`config.mk`:
```
export PLATFORM = asap7
export DESIGN_NAME = cdc_handshake_arbiter
export DESIGN_NICKNAME = d
export VERILOG_FILES = /design/src/rtl/cdc_handshake_arbiter.sv
export SDC_FILE = /design/constraint.sdc
export NUM_CORES = 1
export LEC_CHECK = 0
export BUFFER_PORTS_ARGS = -buffer_cell BUFx4_ASAP7_75t_R
export CELL_PAD_IN_SITES_DETAIL_PLACEMENT = 0
export CELL_PAD_IN_SITES_GLOBAL_PLACEMENT = 1
export CORE_MARGIN = 1
export CORE_UTILIZATION = 30
export CORNER = TC
export DETAILED_ROUTE_END_ITERATION = 16
export PLACE_DENSITY_LB_ADDON = 0.3
export SETUP_SLACK_MARGIN = 20.0
export SLEW_MARGIN = 20
export SYNTH_ARGS = -nofsm -noshare
export SYNTH_HDL_FRONTEND = slang
export SYNTH_SLANG_ARGS = --single-unit
```
`constraint.sdc`:
```
# times in ps, capacitances in fF
create_clock -name clk -period 310 [get_ports clk]
set_clock_uncertainty 10 [all_clocks]
set_input_delay 62 -clock clk [delete_from_list [all_inputs] [get_ports clk]]
set_output_delay 62 -clock clk [all_outputs]
set_load 3 [all_outputs]
```
`src/rtl/cdc_handshake_arbiter.sv`:
```
`default_nettype none
// +----------------------------------------------------------------------------+
// | Module      : cdc_handshake_arbiter                                        |
// | Description : Round-robin arbiter that shares a single 4-phase handshake    |
// |               clock-domain crossing between N_REQ requesters. One transfer  |
// |               is in flight at a time. The payload is held stable for the    |
// |               whole handshake.                                              |
// | Revision    : 1.0 - initial release                                         |
// +----------------------------------------------------------------------------+
// | Ports                                                                      |
// |   clk        in   1             single clock, posedge                       |
// |   rst        in   1             synchronous active-high reset               |
// |   req        in   N_REQ         level request per requester                 |
// |   req_data   in   N_REQ*DATA_W  payload, slice i = [i*DATA_W +: DATA_W]     |
// |   done       out  N_REQ         one-hot 1-cycle completion pulse            |
// |   err        out  1             pulses with done when the transfer timed out|
// |   busy       out  1             high whenever the FSM is not idle           |
// |   xfer_stb   out  1             registered strobe to the crossing cell      |
// |   xfer_data  out  DATA_W        registered payload to the crossing cell     |
// |   xfer_ack   in   1             ack from the far side, already synchronized |
// +----------------------------------------------------------------------------+
// | Build option                                                               |
// |   CDC_ARB_TIMEOUT_EN : when defined, the strobe phase gives up after       |
// |                        TIMEOUT cycles without an ack and err pulses with   |
// |                        done. When undefined, the strobe waits forever and  |
// |                        err is tied low.                                    |
// +----------------------------------------------------------------------------+
module cdc_handshake_arbiter #(
  parameter int N_REQ        = 4,
  parameter int DATA_W       = 32,
  parameter int TIMEOUT      = 255,
  parameter int TIMEOUT_BITS = 8
) (
  input  logic                    clk,
  input  logic                    rst,
  input  logic [N_REQ-1:0]        req,
  input  logic [N_REQ*DATA_W-1:0] req_data,
  output logic [N_REQ-1:0]        done,
  output logic                    err,
  output logic                    busy,
  output logic                    xfer_stb,
  output logic [DATA_W-1:0]       xfer_data,
  input  logic                    xfer_ack
);

  localparam int IDX_W = $clog2(N_REQ);

  localparam logic [1:0] S_IDLE  = 2'd0;
  localparam logic [1:0] S_STB   = 2'd1;
  localparam logic [1:0] S_ACKLO = 2'd2;
  localparam logic [1:0] S_DONE  = 2'd3;

  logic [1:0]       r_state;
  logic [IDX_W-1:0] r_ptr;
  logic [IDX_W-1:0] r_idx;
  logic [IDX_W-1:0] w_pick;
  logic [IDX_W-1:0] w_ptr_next;
  logic             w_found;
  logic             w_launch;
  logic             w_expire;
  logic [DATA_W-1:0] w_slice [N_REQ];
  int               w_pos;

  // Per-requester payload slices and the done decode. done comes straight
  // from registered state/index, so it cannot glitch.
  generate
    for (genvar gi = 0; gi < N_REQ; gi++) begin : g_req
      assign w_slice[gi] = req_data[gi*DATA_W +: DATA_W];
      assign done[gi]    = (r_state == S_DONE) && (r_idx == IDX_W'(gi));
    end
  endgenerate

  // Round-robin search: first set request at or after the pointer, wrapping.
  always_comb begin
    w_found = 1'b0;
    w_pick  = '0;
    w_pos   = 0;
    for (int k = 0; k < N_REQ; k++) begin
      w_pos = int'(r_ptr) + k;
      if (w_pos >= N_REQ) begin
        w_pos = w_pos - N_REQ;
      end
      if (!w_found && req[w_pos[IDX_W-1:0]]) begin
        w_found = 1'b1;
        w_pick  = w_pos[IDX_W-1:0];
      end
    end
  end

  // A high ack in IDLE is stale (left over from a reset or the far side
  // lagging); launching on it would break the 4-phase protocol.
  assign w_launch   = w_found && !xfer_ack;
  assign w_ptr_next = (r_idx == IDX_W'(N_REQ - 1)) ? '0 : r_idx + 1'b1;
  assign busy       = (r_state != S_IDLE);

`ifdef CDC_ARB_TIMEOUT_EN
  logic [TIMEOUT_BITS-1:0] r_tcnt;
  logic [TIMEOUT_BITS-1:0] w_tcnt_next;
  logic                    r_tmo;

  // r_tcnt counts completed STB cycles; expiry fires on the cycle that
  // would bring the count to TIMEOUT, so the strobe is high TIMEOUT cycles.
  assign w_tcnt_next = r_tcnt + 1'b1;
  assign w_expire    = (w_tcnt_next == TIMEOUT_BITS'(TIMEOUT));
  assign err         = (r_state == S_DONE) && r_tmo;

  always_ff @(posedge clk) begin
    if (rst) begin
      r_tcnt <= '0;
      r_tmo  <= 1'b0;
    end else if (r_state == S_IDLE) begin
      if (w_launch) begin
        r_tcnt <= '0;
        r_tmo  <= 1'b0;
      end
    end else if (r_state == S_STB && !xfer_ack) begin
      // An ack on the expiry edge takes the normal path: r_tmo stays clear.
      r_tcnt <= w_tcnt_next;
      if (w_expire) begin
        r_tmo <= 1'b1;
      end
    end
  end
`else
  logic w_unused_cfg;

  assign w_expire     = 1'b0;
  assign err          = 1'b0;
  assign w_unused_cfg = TIMEOUT[0] ^ TIMEOUT_BITS[0];
`endif

  always_ff @(posedge clk) begin
    if (rst) begin
      r_state   <= S_IDLE;
      r_ptr     <= '0;
      r_idx     <= '0;
      xfer_stb  <= 1'b0;
      xfer_data <= '0;
    end else begin
      case (r_state)
        S_IDLE: begin
          if (w_launch) begin
            r_idx     <= w_pick;
            xfer_data <= w_slice[w_pick];
            xfer_stb  <= 1'b1;
            r_state   <= S_STB;
          end
        end
        S_STB: begin
          if (xfer_ack || w_expire) begin
            xfer_stb <= 1'b0;
            r_state  <= S_ACKLO;
          end
        end
        S_ACKLO: begin
          if (!xfer_ack) begin
            r_state <= S_DONE;
          end
        end
        S_DONE: begin
          // The winner moves to the lowest priority slot.
          r_ptr   <= w_ptr_next;
          r_state <= S_IDLE;
        end
        default: begin
          r_state <= S_IDLE;
        end
      endcase
    end
  end

endmodule
`default_nettype wire

```
After elaboration in Yosys (flattened, before gate mapping)
Cells that the tools add are included.
{ "word_totals": {"reg_bits": 39, "inputBits": 135, "output_inout_bits": 39, "elab_cells": 82} }
{ "op_classes": {"n_addsub": 8, "n_lt_le_gt_ge": 9, "eq_ne": 9, "mux": 31, "bitwise_logic": 1, "n_reduce_logical": 19} }
{ "op_table": {"columns": ["cell", "count"], "rows": [
  ["32-bit binary-select mux with 2-bit select", 1],
  ["32-bit two-way mux", 2],
  ["2-bit two-way mux", 12],
  ["3-bit greater-or-equal comparator (second input constant)", 4],
  ["2-bit by 3-bit less-than comparator with 1-bit output (second input constant)", 4],
  ["1-bit two-way mux", 10],
  ["1-bit binary-select mux with 2-bit select", 4],
  ["2-bit equality test (second input constant)", 4],
  ["1-bit logical AND", 8],
  ["2-bit one-hot mux with 4 select lines", 1],
  ["2-bit by 1-bit subtractor with 2-bit output (second input constant)", 4],
  ["2-bit by 2-bit adder with 3-bit output (second input constant)", 2],
  ["2-bit inequality test (second input constant)", 3],
  ["3-bit AND reduction", 2],
  ["2-bit by 1-bit equality test with 1-bit output (second input constant)", 2],
  ["1-bit zero test", 4],
  ["2-bit zero test", 2],
  ["2-bit nonzero test", 2],
  ["2-bit by 1-bit adder with 3-bit output (second input constant)", 1],
  ["2-bit by 3-bit greater-or-equal comparator with 1-bit output (second input constant)", 1],
  ["2-bit NOT with 3-bit output", 1],
  ["2-bit by 1-bit adder with 2-bit output (second input constant)", 1],
  ["1-bit one-hot mux with 2 select lines", 1],
  ["2-bit AND reduction", 1]
]} }

Logic depth before layout (Yosys ltp)
Gate-level depths: netlist of the first run.
{ "depth": {"ltp_word": 18, "mapped_depth": 8, "ltp_nobuf": 6} }

Worst setup path after synthesis of the first run
No wires, ideal clock.
{ "synth_timing": {"kind": "register to register", "from": "register r_ptr[1]", "to": "register xfer_data[11]", "setup_ps": 20.3, "arrival_ps": 271.8, "required_time_ps": 279.7, "path_slack_ps": 8.0, "stages_incl_launch_ff": 8, "n_path_buf": 1, "synth_period_minus_slack_ps": 302.0, "cell_sequence": "DFFHQNx1 AND2x2 AO21x2 AOI221x1 BUFx3 AND2x2 OA21x2 AO221x2"} }
{ "synth_via": {"elab_chain_len": 18, "elab_cells_between_ends": 43, "cone_classes": "7 x add/sub; 4 x order compare; 23 x mux; 1 x bitwise; 8 x reduce/logical"} }
{ "synth_rtl": {"columns": ["item", "line_no", "text"], "rows": [
  ["start: declaration", "54", "logic [IDX_W-1:0] r_ptr;"],
  ["start signal: assignment", "162", "r_ptr <= w_ptr_next;"],
  ["branches (longest 18 deep; another with 2-bit by 1-bit adder with 3-bit output)", null, null],
  ["end signal: assignment", "144", "xfer_data <= w_slice[w_pick];"],
  ["end: declaration", "42", "output logic [DATA_W-1:0] xfer_data,"]
]} }
Parallel ways; which one is timed is not known. The select of a mux whose other input is x is not followed.
A chain may end at the register's enable or synchronous reset.

Worst setup path after layout of the first run
{ "layout_timing": {"from": "register r_state[1]", "to": "output port done[3]"} }
{ "layout_via": {"elab_chain_len": 2} }
{ "layout_rtl": {"columns": ["item", "line_no", "text"], "rows": [
  ["start: declaration", "53", "logic [1:0] r_state;"],
  ["start signal: assignment", "134", "r_state <= S_IDLE;"],
  ["start signal: assignment", "146", "r_state <= S_STB;"],
  ["start signal: assignment", "152", "r_state <= S_ACKLO;"],
  ["2-bit equality test", "69", "assign done[gi] = (r_state == S_DONE) && (r_idx == IDX_W'(gi));"],
  ["1-bit logical AND", "69", null],
  ["end: declaration", "38", "output logic [N_REQ-1:0] done,"]
]} }
Every way passes these cells.

==> metrics, run 1 <==
Final #Nets 694; VDD IR max 2290 uV; initial drt markers 41; die height 13.7 um; Yosys cell types 28; final worst slack 9.57 ps; Tcrit/Tclk final 0.969; Commonest cells post-synth AND2x2 (92), AO21x1 (45), INVx1 (43), DFFHQNx1 (39), NOR2x1 (29); Synth area leader DFFHQNx1; Area contributors post-synth DFFHQNx1 (27%), AND2x2 (19%), AO21x1 (9.5%), OA21x2 (6.4%), NOR2x1 (6.1%); Skew-Pair Late Insertion Delay 57 ps; wire per inst 1.98 um; share of layout cells above drive strength 1 0.664; Avg Cell Area, Syn 0.112 um2; vias 4072; Pleak 0.0685 uW; Yosys warning count 1; total CTS buffers 5; Worst-Margin Slew 78.7 ps; Final Hold Fails 0; # DRC 0; PortBufs 172; CP startpoint kind register; Critical Path AT 228 ps; TritonCTS Sinks 39; Max stage delay cell, worst path DFFHQNx1; #FFs+latches synth 39; Root Buffer BUFx4; chip width 13.7 um; final core occ 0.480; Pre-antenna DRT Iters 4; share of the synthesized area in the top cell type 0.275; worst setup path class register to output pin; setup violators final 0; Post-Place Worst Slack -7.86 ps; Total GRT Usage 0.0806; number of I/O pins 174; Syn Inst Count 371; htree depth 2; status finished clean; Critical Path RT 238 ps; Final Critical Period 300 ps; Slowest Stage Delay on Critical Path 57 ps; placer congestion estimate 0.562; TritonCTS clock tree done; vias per std cell 6.30; largest buffer count on any clock path 2; sequential element share of the synthesized area 0.275; DRT antenna net count 0; Starting Density 0.304; CP endpoint kind output pin; vias in the first global route 4002; RSZ-0062 raised after global routing true; largest net degree at the start of global routing 30; Die ar. 189 um2; Max FO, Critical Path 4; delay-heaviest family, CP simple AND/OR/NAND/NOR gates; power per cell area 7140 nW/um2; number of diodes 0; Final Max Tran Viols 0; net count after synthesis 506; core area 136 um2; FMAX 3330 MHz; Area Growth Syn to Fin 57.8%; first-pass GRT wire length 1.97 mm; detailed-placement wirelength estimate 988 um; Main synth FF type DFFHQNx1; maxcap violations 0; async set or reset register ratio after synthesis 0; row cnt 43; Congestion Overflow GR 0; cell area after synthesis 41.4 um2; Slew HR 0.754; most common cell in the netlist AND2x2; clock-pin slew on the worst setup and hold paths 25 ps; Fin Hold WS 22.6 ps; CP Buf/Inv Count 3; Routed WL 1.28 mm; crit-path cells BUFx3 > OR2x6 > OR3x1 > INVx1 > BUFx6f; Hold/Removal Path Class input port to register
==> worst paths after layout <==
kind                                               from                    endpoint  slack (ps)  depth (start not counted)
worst max-delay path            r_state[1]$_SDFFE_PP0P_                     done[3]          10                          5
worst max register to register    r_ptr[1]$_SDFFE_PP0P_  xfer_data[21]$_SDFFE_PP0P_          17                          7
worst min-delay path                                rst       r_ptr[0]$_SDFFE_PP0P_          23                          2
worst min register to register    xfer_stb$_SDFFE_PP0P_       xfer_stb$_SDFFE_PP0P_          62                          2
==> metal layers <==
| metal | vias up | wire [um] | global-route usage |
|---|---|---|---|
| M5 | 2 | 82 | 0.0335 |
| M2 | 2075 | 517 | 0.181 |
| M7 | - | 0 | 0 |
| M1 | 1630 | - | - |
| M3 | 275 | 536 | 0.143 |
| M6 | 0 | 0 | 0 |
| M4 | 90 | 142 | 0.0402 |
==> cell type report <==
cell class | count | area [um2]
Inverter | 43 | 1.90
Fill cell | 727 | 70.7
Tie cell | 1 | 0.0437
Tap cell | 86 | 2.51
Timing Repair Buffer | 205 | 21.3
Sequential cell | 39 | 11.4
Clock buffer | 8 | 0.816
Multi-Input combinational cell | 264 | 27.4
==> where the power goes <==
part | leakage (uW) | total, uW | internal, uW | switching, uW
Clock | 0.000938 | 94.4 | 44.1 | 50.2
Combinational | 0.0588 | 197 | 123 | 74.2
Sequential | 0.00873 | 175 | 166 | 8.46
==> placed cells by master (no fill, tap or decap), types with 2 or more instances in the layout <==
cell type / netlist / routed
AND2x2: 92 / 76
AND2x4: 0 / 16
AND3x1: 8 / 8
AND4x1: 2 / 2
AO21x1: 45 / 45
AO221x1: 6 / 5
AO221x2: 10 / 11
AO222x2: 10 / 10
BUFx3: 5 / 23
BUFx4: 0 / 172
BUFx4f: 2 / 3
BUFx6f: 1 / 13
DFFHQNx1: 39 / 39
INVx1: 43 / 42
NAND2x1: 6 / 5
NOR2x1: 29 / 27
NOR2x2: 0 / 2
OA211x2: 10 / 10
OA21x2: 26 / 26
OR2x2: 3 / 2
OR3x1: 9 / 9
==> flip-flops by register name, summed over array words and instances (netlist names) <==
name,flops
r_idx,2
xfer_stb,1
r_ptr,2
r_state,2
xfer_data,32
==> through the flow <==
step / cells / TNS [ps] / total power (uW) / area [um2]
finish: 646 / 0 / 467 / 65.3
global route: 646 / -1.10 / 482 / 65.3
CTS: 641 / 0 / 463 / 64.0
detailed placement: 626 / -91.5 / 369 / 62.1
global placement: 626 / -33.0 / 369 / 62.1
floorplan: 371 / 0 / 290 / 41.9
==> repair_timing <==
item / in CTS / in global routing
endpoints found under the setup margin: 8 / 20
setup buffers: 7 / 3
cloned: 0 / 2
hold buffers: 0 / 0
pin swaps: 3 / 17
resized for setup: 13 / 23
==> cell families after synthesis <==
family / count (synthesis) / share of synthesized area
buffers and inverters: 67 / 0.0933
and+or+nand+nor: 151 / 0.320
other: 1 / 0.00106
DFF: 39 / 0.275
xor gates and xnor gates: 1 / 0.00387
AOI/OAI and AO/OA: 112 / 0.307
Power figures use the tool's default switching activity.
==> run 2, diff against run 1 <==
CTS_BUF_LIST = BUFx16f_ASAP7_75t_R   (was default)
GPL_TIMING_DRIVEN = 0   (was default)
SLEW_MARGIN = default   (was 20)
==> run 2 against run 1 <==
  * Final cell count rose by 0.31%
  * Combinational power barely moved
  * Maximum frequency rose by 5.1%
  * Sequential cell count did not move
  * Final area barely moved
  * First-iteration DRC count rose by 110%
  * Die area did not move
  * Wire length rose by 0.39%
  * Worst setup slack improved by 15 ps
  * Utilization barely moved
  * Largest cell class unchanged
==> metrics, run 2 (synthesis gave the netlist of run 1 again) <==
status finished clean (unchanged); setup violators final 0 (unchanged); max reg flops 32 (unchanged); worst setup path class register to register (was register to output pin); Hold/Removal Path Class input port to register (unchanged); initial drt markers 86 (was 41); Total GRT Usage 0.0828 (was 0.0806); CP Buf/Inv Count 2 (was 3); maxcap violations 0 (unchanged); Area Growth Syn to Fin 57.7% (was 57.8%); PortBufs 172 (unchanged); setup TNS 0 ps (unchanged); DRT antenna net count 0 (unchanged); Final Critical Period 286 ps (was 300 ps); Starting Density 0.304 (unchanged); row cnt 43 (unchanged); fin area 65.3 um2 (about the same); Final Hold Fails 0 (unchanged); Skew-Pair Late Insertion Delay 40 ps (was 57 ps); Die ar. 189 um2 (unchanged); share of power burned in registers 0.325 (was 0.375); most used cells in the layout excluding fill and tap cells BUFx4 (172), AND2x2 (86), INVx1 (45), AO21x1 (45), DFFHQNx1 (39) (was BUFx4 (172), AND2x2 (76), AO21x1 (45), INVx1 (42), DFFHQNx1 (39)); VDD IR max 3080 uV (was 2290 uV); Clk network pwr share 0.320 (was 0.202); register bank with the most flops xfer_data (unchanged); Final Max Tran Viols 0 (unchanged); CTS Hold Buffers Added 0 (unchanged); Pint 403 uW (was 334 uW); crit-path cells AND2x2 > AO21x2 > AO221x1 > BUFx6f > BUFx12f > AND2x2 > OR3x1 > OA211x2 (was BUFx3 > OR2x6 > OR3x1 > INVx1 > BUFx6f); first-pass GRT wire length 1.99 mm (was 1.97 mm); number of fill cells 738 (was 727); delay-heaviest family, CP compound AO/OA/AOI/OAI gates (was simple AND/OR/NAND/NOR gates); detailed-placement wirelength estimate 1.04 mm (was 988 um); R2R Setup Slk 24 ps (was 17 ps); largest buffer count on any clock path 2 (unchanged); core area 136 um2 (unchanged); most common cell after layout, fill and taps aside BUFx4 (unchanged); Switching Fraction 0.261 (was 0.285); Fin Hold WS 50.0 ps (was 22.6 ps); vias 4052 (was 4072); placer congestion estimate 0.567 (was 0.562); Critical Path RT 335 ps (was 238 ps); wire per inst 1.98 um (about the same); die height 13.7 um (unchanged); TritonCTS clock tree done (unchanged); Pleak 0.0680 uW (was 0.0685 uW); FF+latch area 11.4 um2 (unchanged); FMAX 3500 MHz (was 3330 MHz); M3 WL 531 um (was 536 um); Max stage delay cell, worst path DFFHQNx1 (unchanged); number of I/O pins 174 (unchanged); number of diodes 0 (unchanged); htree depth 2 (unchanged); Critical Path AT 311 ps (was 228 ps); Area after DPL 61.9 um2 (was 62.1 um2); power per cell area 8360 nW/um2 (was 7140 nW/um2); vias in the first global route 4016 (was 4002); largest net degree at the start of global routing 17 (was 30); final worst slack 24.2 ps (was 9.57 ps); Pre-antenna DRT Iters 4 (unchanged); Max FO, Critical Path 10 (was 4); final core occ 0.480 (about the same); Psw 143 uW (was 133 uW); Congestion Overflow GR 0 (unchanged); RSZ-0062 raised after global routing true (unchanged); Tcrit/Tclk final 0.922 (was 0.969); CP startpoint kind register (unchanged); total CTS buffers 5 (unchanged); CP endpoint kind register (was output pin); Routed WL 1.28 mm (about the same); chip width 13.7 um (unchanged); multi-input logic area 26.7 um2 (was 27.4 um2); Post-Place Worst Slack -38.5 ps (was -7.86 ps); Final #Nets 696 (was 694); Root Buffer BUFx16f (was BUFx4); combinational share of power 0.355 (was 0.423); wl on M2 506 um (was 517 um); clock-pin slew on the worst setup and hold paths 11 ps (was 25 ps); Slew HR 0.808 (was 0.754); vias per std cell 6.25 (was 6.30); Worst-Margin Slew 61.3 ps (was 78.7 ps); Slowest Stage Delay on Critical Path 55 ps (was 57 ps); share of layout cells above drive strength 1 0.655 (was 0.664); # DRC 0 (unchanged); M4 Wirelength 152 um (was 142 um); Top cell by count, worst path AND2x2; TritonCTS Sinks 39 (unchanged)
-- run 2: layout make-up --
| cell class | count | share of cell area |
|---|---|---|
| repair buffers | 184 | 0.286 |
| multi-input cells | 264 | 0.409 |
| well taps | 86 | 0.0384 |
| clock inverters | 3 | 0.00223 |
| inverters | 43 | 0.0288 |
| flip-flops and latches | 39 | 0.174 |
| plain buffers | 23 | 0.0368 |
| clock buffers | 5 | 0.0246 |
| tie cells | 1 | 0.000670 |
-- run 2: power by group through the flow --
stage          clock (uW)  sequential, uW  combinational, uW
5_1_grt               182             178                203
6_report              175             178                194
3_3_place_gp            0             181                187
2_1_floorplan           0             180                110
4_1_cts               177             178                192
3_5_place_dp            0             181                188
-- run 2: worst paths after layout --
check	startpoint	end	cells after the start
worst max-delay path	r_ptr[1]$_SDFFE_PP0P_	xfer_data[14]$_SDFFE_PP0P_	8
worst min-delay path	xfer_ack	r_state[0]$_SDFFE_PP0P_	3
worst max register to register	r_ptr[1]$_SDFFE_PP0P_	xfer_data[14]$_SDFFE_PP0P_	8
worst min register to register	xfer_stb$_SDFFE_PP0P_	xfer_stb$_SDFFE_PP0P_	2
-- run 2: per-layer routing --
metal,track usage,share of wire
M2,0.187,0.39
M3,0.142,0.41
M4,0.0422,0.12
M5,0.0395,0.073
M6,0,0
M7,0,0
-- run 2: timing repair --
item,4_1_cts,5_1_grt
setup buffers,6,6
pin swaps,0,0
resized for setup,6,7
endpoints found under the setup margin,34,32
-- run 2: worst min-delay path, stage by stage --
cell and delay, ps:
BUFx4 22, INVx1 11, AND4x1 17
-- run 2: through the flow --
stage,total power (uW),instances
5_1_grt,563,648
3_5_place_dp,369,629
6_report,546,648
4_1_cts,546,642
2_1_floorplan,290,371
3_3_place_gp,368,629
==> run 3, diff against run 2 <==
clock period = 260 ps   (was 310 ps; I/O delays follow)
==> run 3 against run 2 <==
  * The flow now finishes with violations (negative setup slack)
  * Worst hold slack worse by 9.1 ps
  * Wire length is 6.9% higher
  * Global-route usage is 0.60 points higher
  * Non-clock buffer count is 12 higher
  * Worst setup slack worse by 48 ps
  * Final cell count is 2.0% higher
  * Die area stayed put
  * Sequential share of layout area is 1.0 points lower
  * Final area is 6.1% higher
  * Total power is 24% higher
  * Largest cell class unchanged
  * Highest routed layer unchanged
==> metrics, run 3 (synthesis gave the netlist of run 1 again) <==
status complete, but fails checks (was finished clean); failing checks negative setup slack; power per cell area 9770 nW/um2 (was 8360 nW/um2); Clk network pwr share 0.316 (was 0.320); Congestion Overflow GR 0 (unchanged); largest buffer count on any clock path 2 (unchanged); detailed-placement wirelength estimate 1.04 mm (about the same); Die ar. 189 um2 (unchanged); placer congestion estimate 0.567 (about the same); Slowest Stage Delay on Critical Path 55 ps (about the same); number of diodes 0 (unchanged); share of power burned in registers 0.313 (was 0.325); wire per inst 2.08 um (was 1.98 um); chip width 13.7 um (unchanged); vias 4125 (was 4052); Tcrit/Tclk final 1.09 (was 0.922); Hold/Removal Path Class input port to register (unchanged); crit-path cells AND2x2 > AO21x2 > AO221x1 > BUFx6f > BUFx12f > AND2x2 > OR3x1 > OA211x2 (unchanged); Slew HR 0.773 (was 0.808); delay-heaviest family, CP compound AO/OA/AOI/OAI gates (unchanged); combinational share of power 0.371 (was 0.355); vias per std cell 6.24 (was 6.25); largest net degree at the start of global routing 13 (was 17); Final Hold Fails 0 (unchanged); first-pass GRT wire length 2.11 mm (was 1.99 mm); setup TNS -656 ps (was 0 ps); worst setup path class register to register (unchanged); number of fill cells 726 (was 738); vias in the first global route 4196 (was 4016); Routed WL 1.37 mm (was 1.28 mm); setup violators final 33 (was 0); clock-pin slew on the worst setup and hold paths 11 ps (about the same); TritonCTS Sinks 39 (unchanged); final core occ 0.509 (was 0.480); FF+latch area 11.4 um2 (unchanged); most used cells in the layout excluding fill and tap cells BUFx4 (167), AND2x2 (59), AO21x1 (45), INVx1 (43), DFFHQNx1 (39) (was BUFx4 (172), AND2x2 (86), INVx1 (45), AO21x1 (45), DFFHQNx1 (39)); Fin Hold WS 40.8 ps (was 50.0 ps); Starting Density 0.304 (unchanged); Final Max Tran Viols 0 (unchanged); Pre-antenna DRT Iters 4 (unchanged); VDD IR max 3640 uV (was 3080 uV); max reg flops 32 (unchanged); Area Growth Syn to Fin 67.4% (was 57.7%); row cnt 43 (unchanged); RSZ-0062 raised after global routing true (unchanged); Final Critical Period 284 ps (was 286 ps); total CTS buffers 5 (unchanged); core area 136 um2 (unchanged); die height 13.7 um (unchanged); Cell Count, Final, Fillers Out 661 (was 648); Psw 182 uW (was 143 uW); # DRC 0 (unchanged); Area after DPL 62.2 um2 (was 61.9 um2); multi-input logic area 28.6 um2 (was 26.7 um2); Root Buffer BUFx16f (unchanged); CP Buf/Inv Count 2 (unchanged); initial drt markers 59 (was 86); Pleak 0.0759 uW (was 0.0680 uW); most common cell after layout, fill and taps aside BUFx4 (unchanged); Worst-Margin Slew 72.7 ps (was 61.3 ps); maxcap violations 0 (unchanged); PortBufs 172 (unchanged); DRT antenna net count 0 (unchanged); Critical Path AT 308 ps (was 311 ps); Final #Nets 709 (was 696); fin area 69.3 um2 (was 65.3 um2); Switching Fraction 0.269 (was 0.261); CP endpoint kind register (unchanged); TritonCTS clock tree done (unchanged); Critical Path RT 284 ps (was 335 ps); Max stage delay cell, worst path DFFHQNx1 (unchanged); Skew-Pair Late Insertion Delay 41 ps (was 40 ps); number of I/O pins 174 (unchanged); placed cells 629 (unchanged); Total GRT Usage 0.0888 (was 0.0828); Top cell by count, worst path AND2x2 (unchanged); Pint 495 uW (was 403 uW); Max FO, Critical Path 8 (was 10); htree depth 2 (unchanged); FMAX 3520 MHz (was 3500 MHz); share of layout cells above drive strength 1 0.675 (was 0.655); CP startpoint kind register (unchanged); final worst slack -24.1 ps (was 24.2 ps); register bank with the most flops xfer_data (unchanged)
-- run 3: final timing paths --
kind                                            start                         end  cells past startpoint  slack [ps]
worst max-delay path            r_ptr[1]$_SDFFE_PP0P_  xfer_data[21]$_SDFFE_PP0P_                      8         -24
worst min-delay path                         xfer_ack     r_state[0]$_SDFFE_PP0P_                      3          41
worst max register to register  r_ptr[1]$_SDFFE_PP0P_  xfer_data[21]$_SDFFE_PP0P_                      8         -24
worst min register to register  xfer_stb$_SDFFE_PP0P_       xfer_stb$_SDFFE_PP0P_                      2          63
-- run 3: tightest hold or removal path, stage by stage --
cell and delay, ps:
BUFx4 22, INVx1 12, AND4x1 17
-- run 3: timing repair --
| action | in CTS | in global routing |
|---|---|---|
| resized for setup | 60 | 18 |
| hold buffers | 0 | 0 |
| cloned | 6 | 0 |
| setup endpoints to repair | 39 | 39 |
| pin swaps | 8 | 8 |
| setup buffers | 14 | 4 |
-- run 3: power groups by stage --
stage	Combinational [uW]	Sequential, uW	Clock, uW
floorplan	132	215	0
global placement	224	216	0
detailed placement	226	216	0
CTS	247	212	216
global route	262	212	223
finish	251	212	214
-- run 3: area by class of cell --
cell class	instances	share of cell area
Buffer	24	0.0385
Clock buffer	5	0.0231
Clock inverter	3	0.00274
Inverter	43	0.0271
Multi-Input combinational cell	265	0.412
Sequential cell	39	0.164
Tap cell	86	0.0362
Tie cell	1	0.000631
Timing Repair Buffer	195	0.295
-- run 3: stage by stage --
step	setup slack [ps]	power [uW]
6_report	-24.1	677
5_1_grt	-31.6	697
3_3_place_gp	-75.7	440
3_5_place_dp	-75.3	441
2_1_floorplan	-38.8	347
4_1_cts	-23.2	675
-- run 3: routing by layer --
| layer | up-vias | routed length, um | GRT usage | share of wire |
|---|---|---|---|---|
| M7 | - | 0 | 0 | 0 |
| M6 | 0 | 0 | 0 | 0 |
| M5 | 0 | 106 | 0.0461 | 0.077 |
| M4 | 103 | 135 | 0.0379 | 0.098 |
| M3 | 283 | 604 | 0.169 | 0.44 |
| M2 | 2077 | 526 | 0.184 | 0.38 |
| M1 | 1662 | - | - | - |
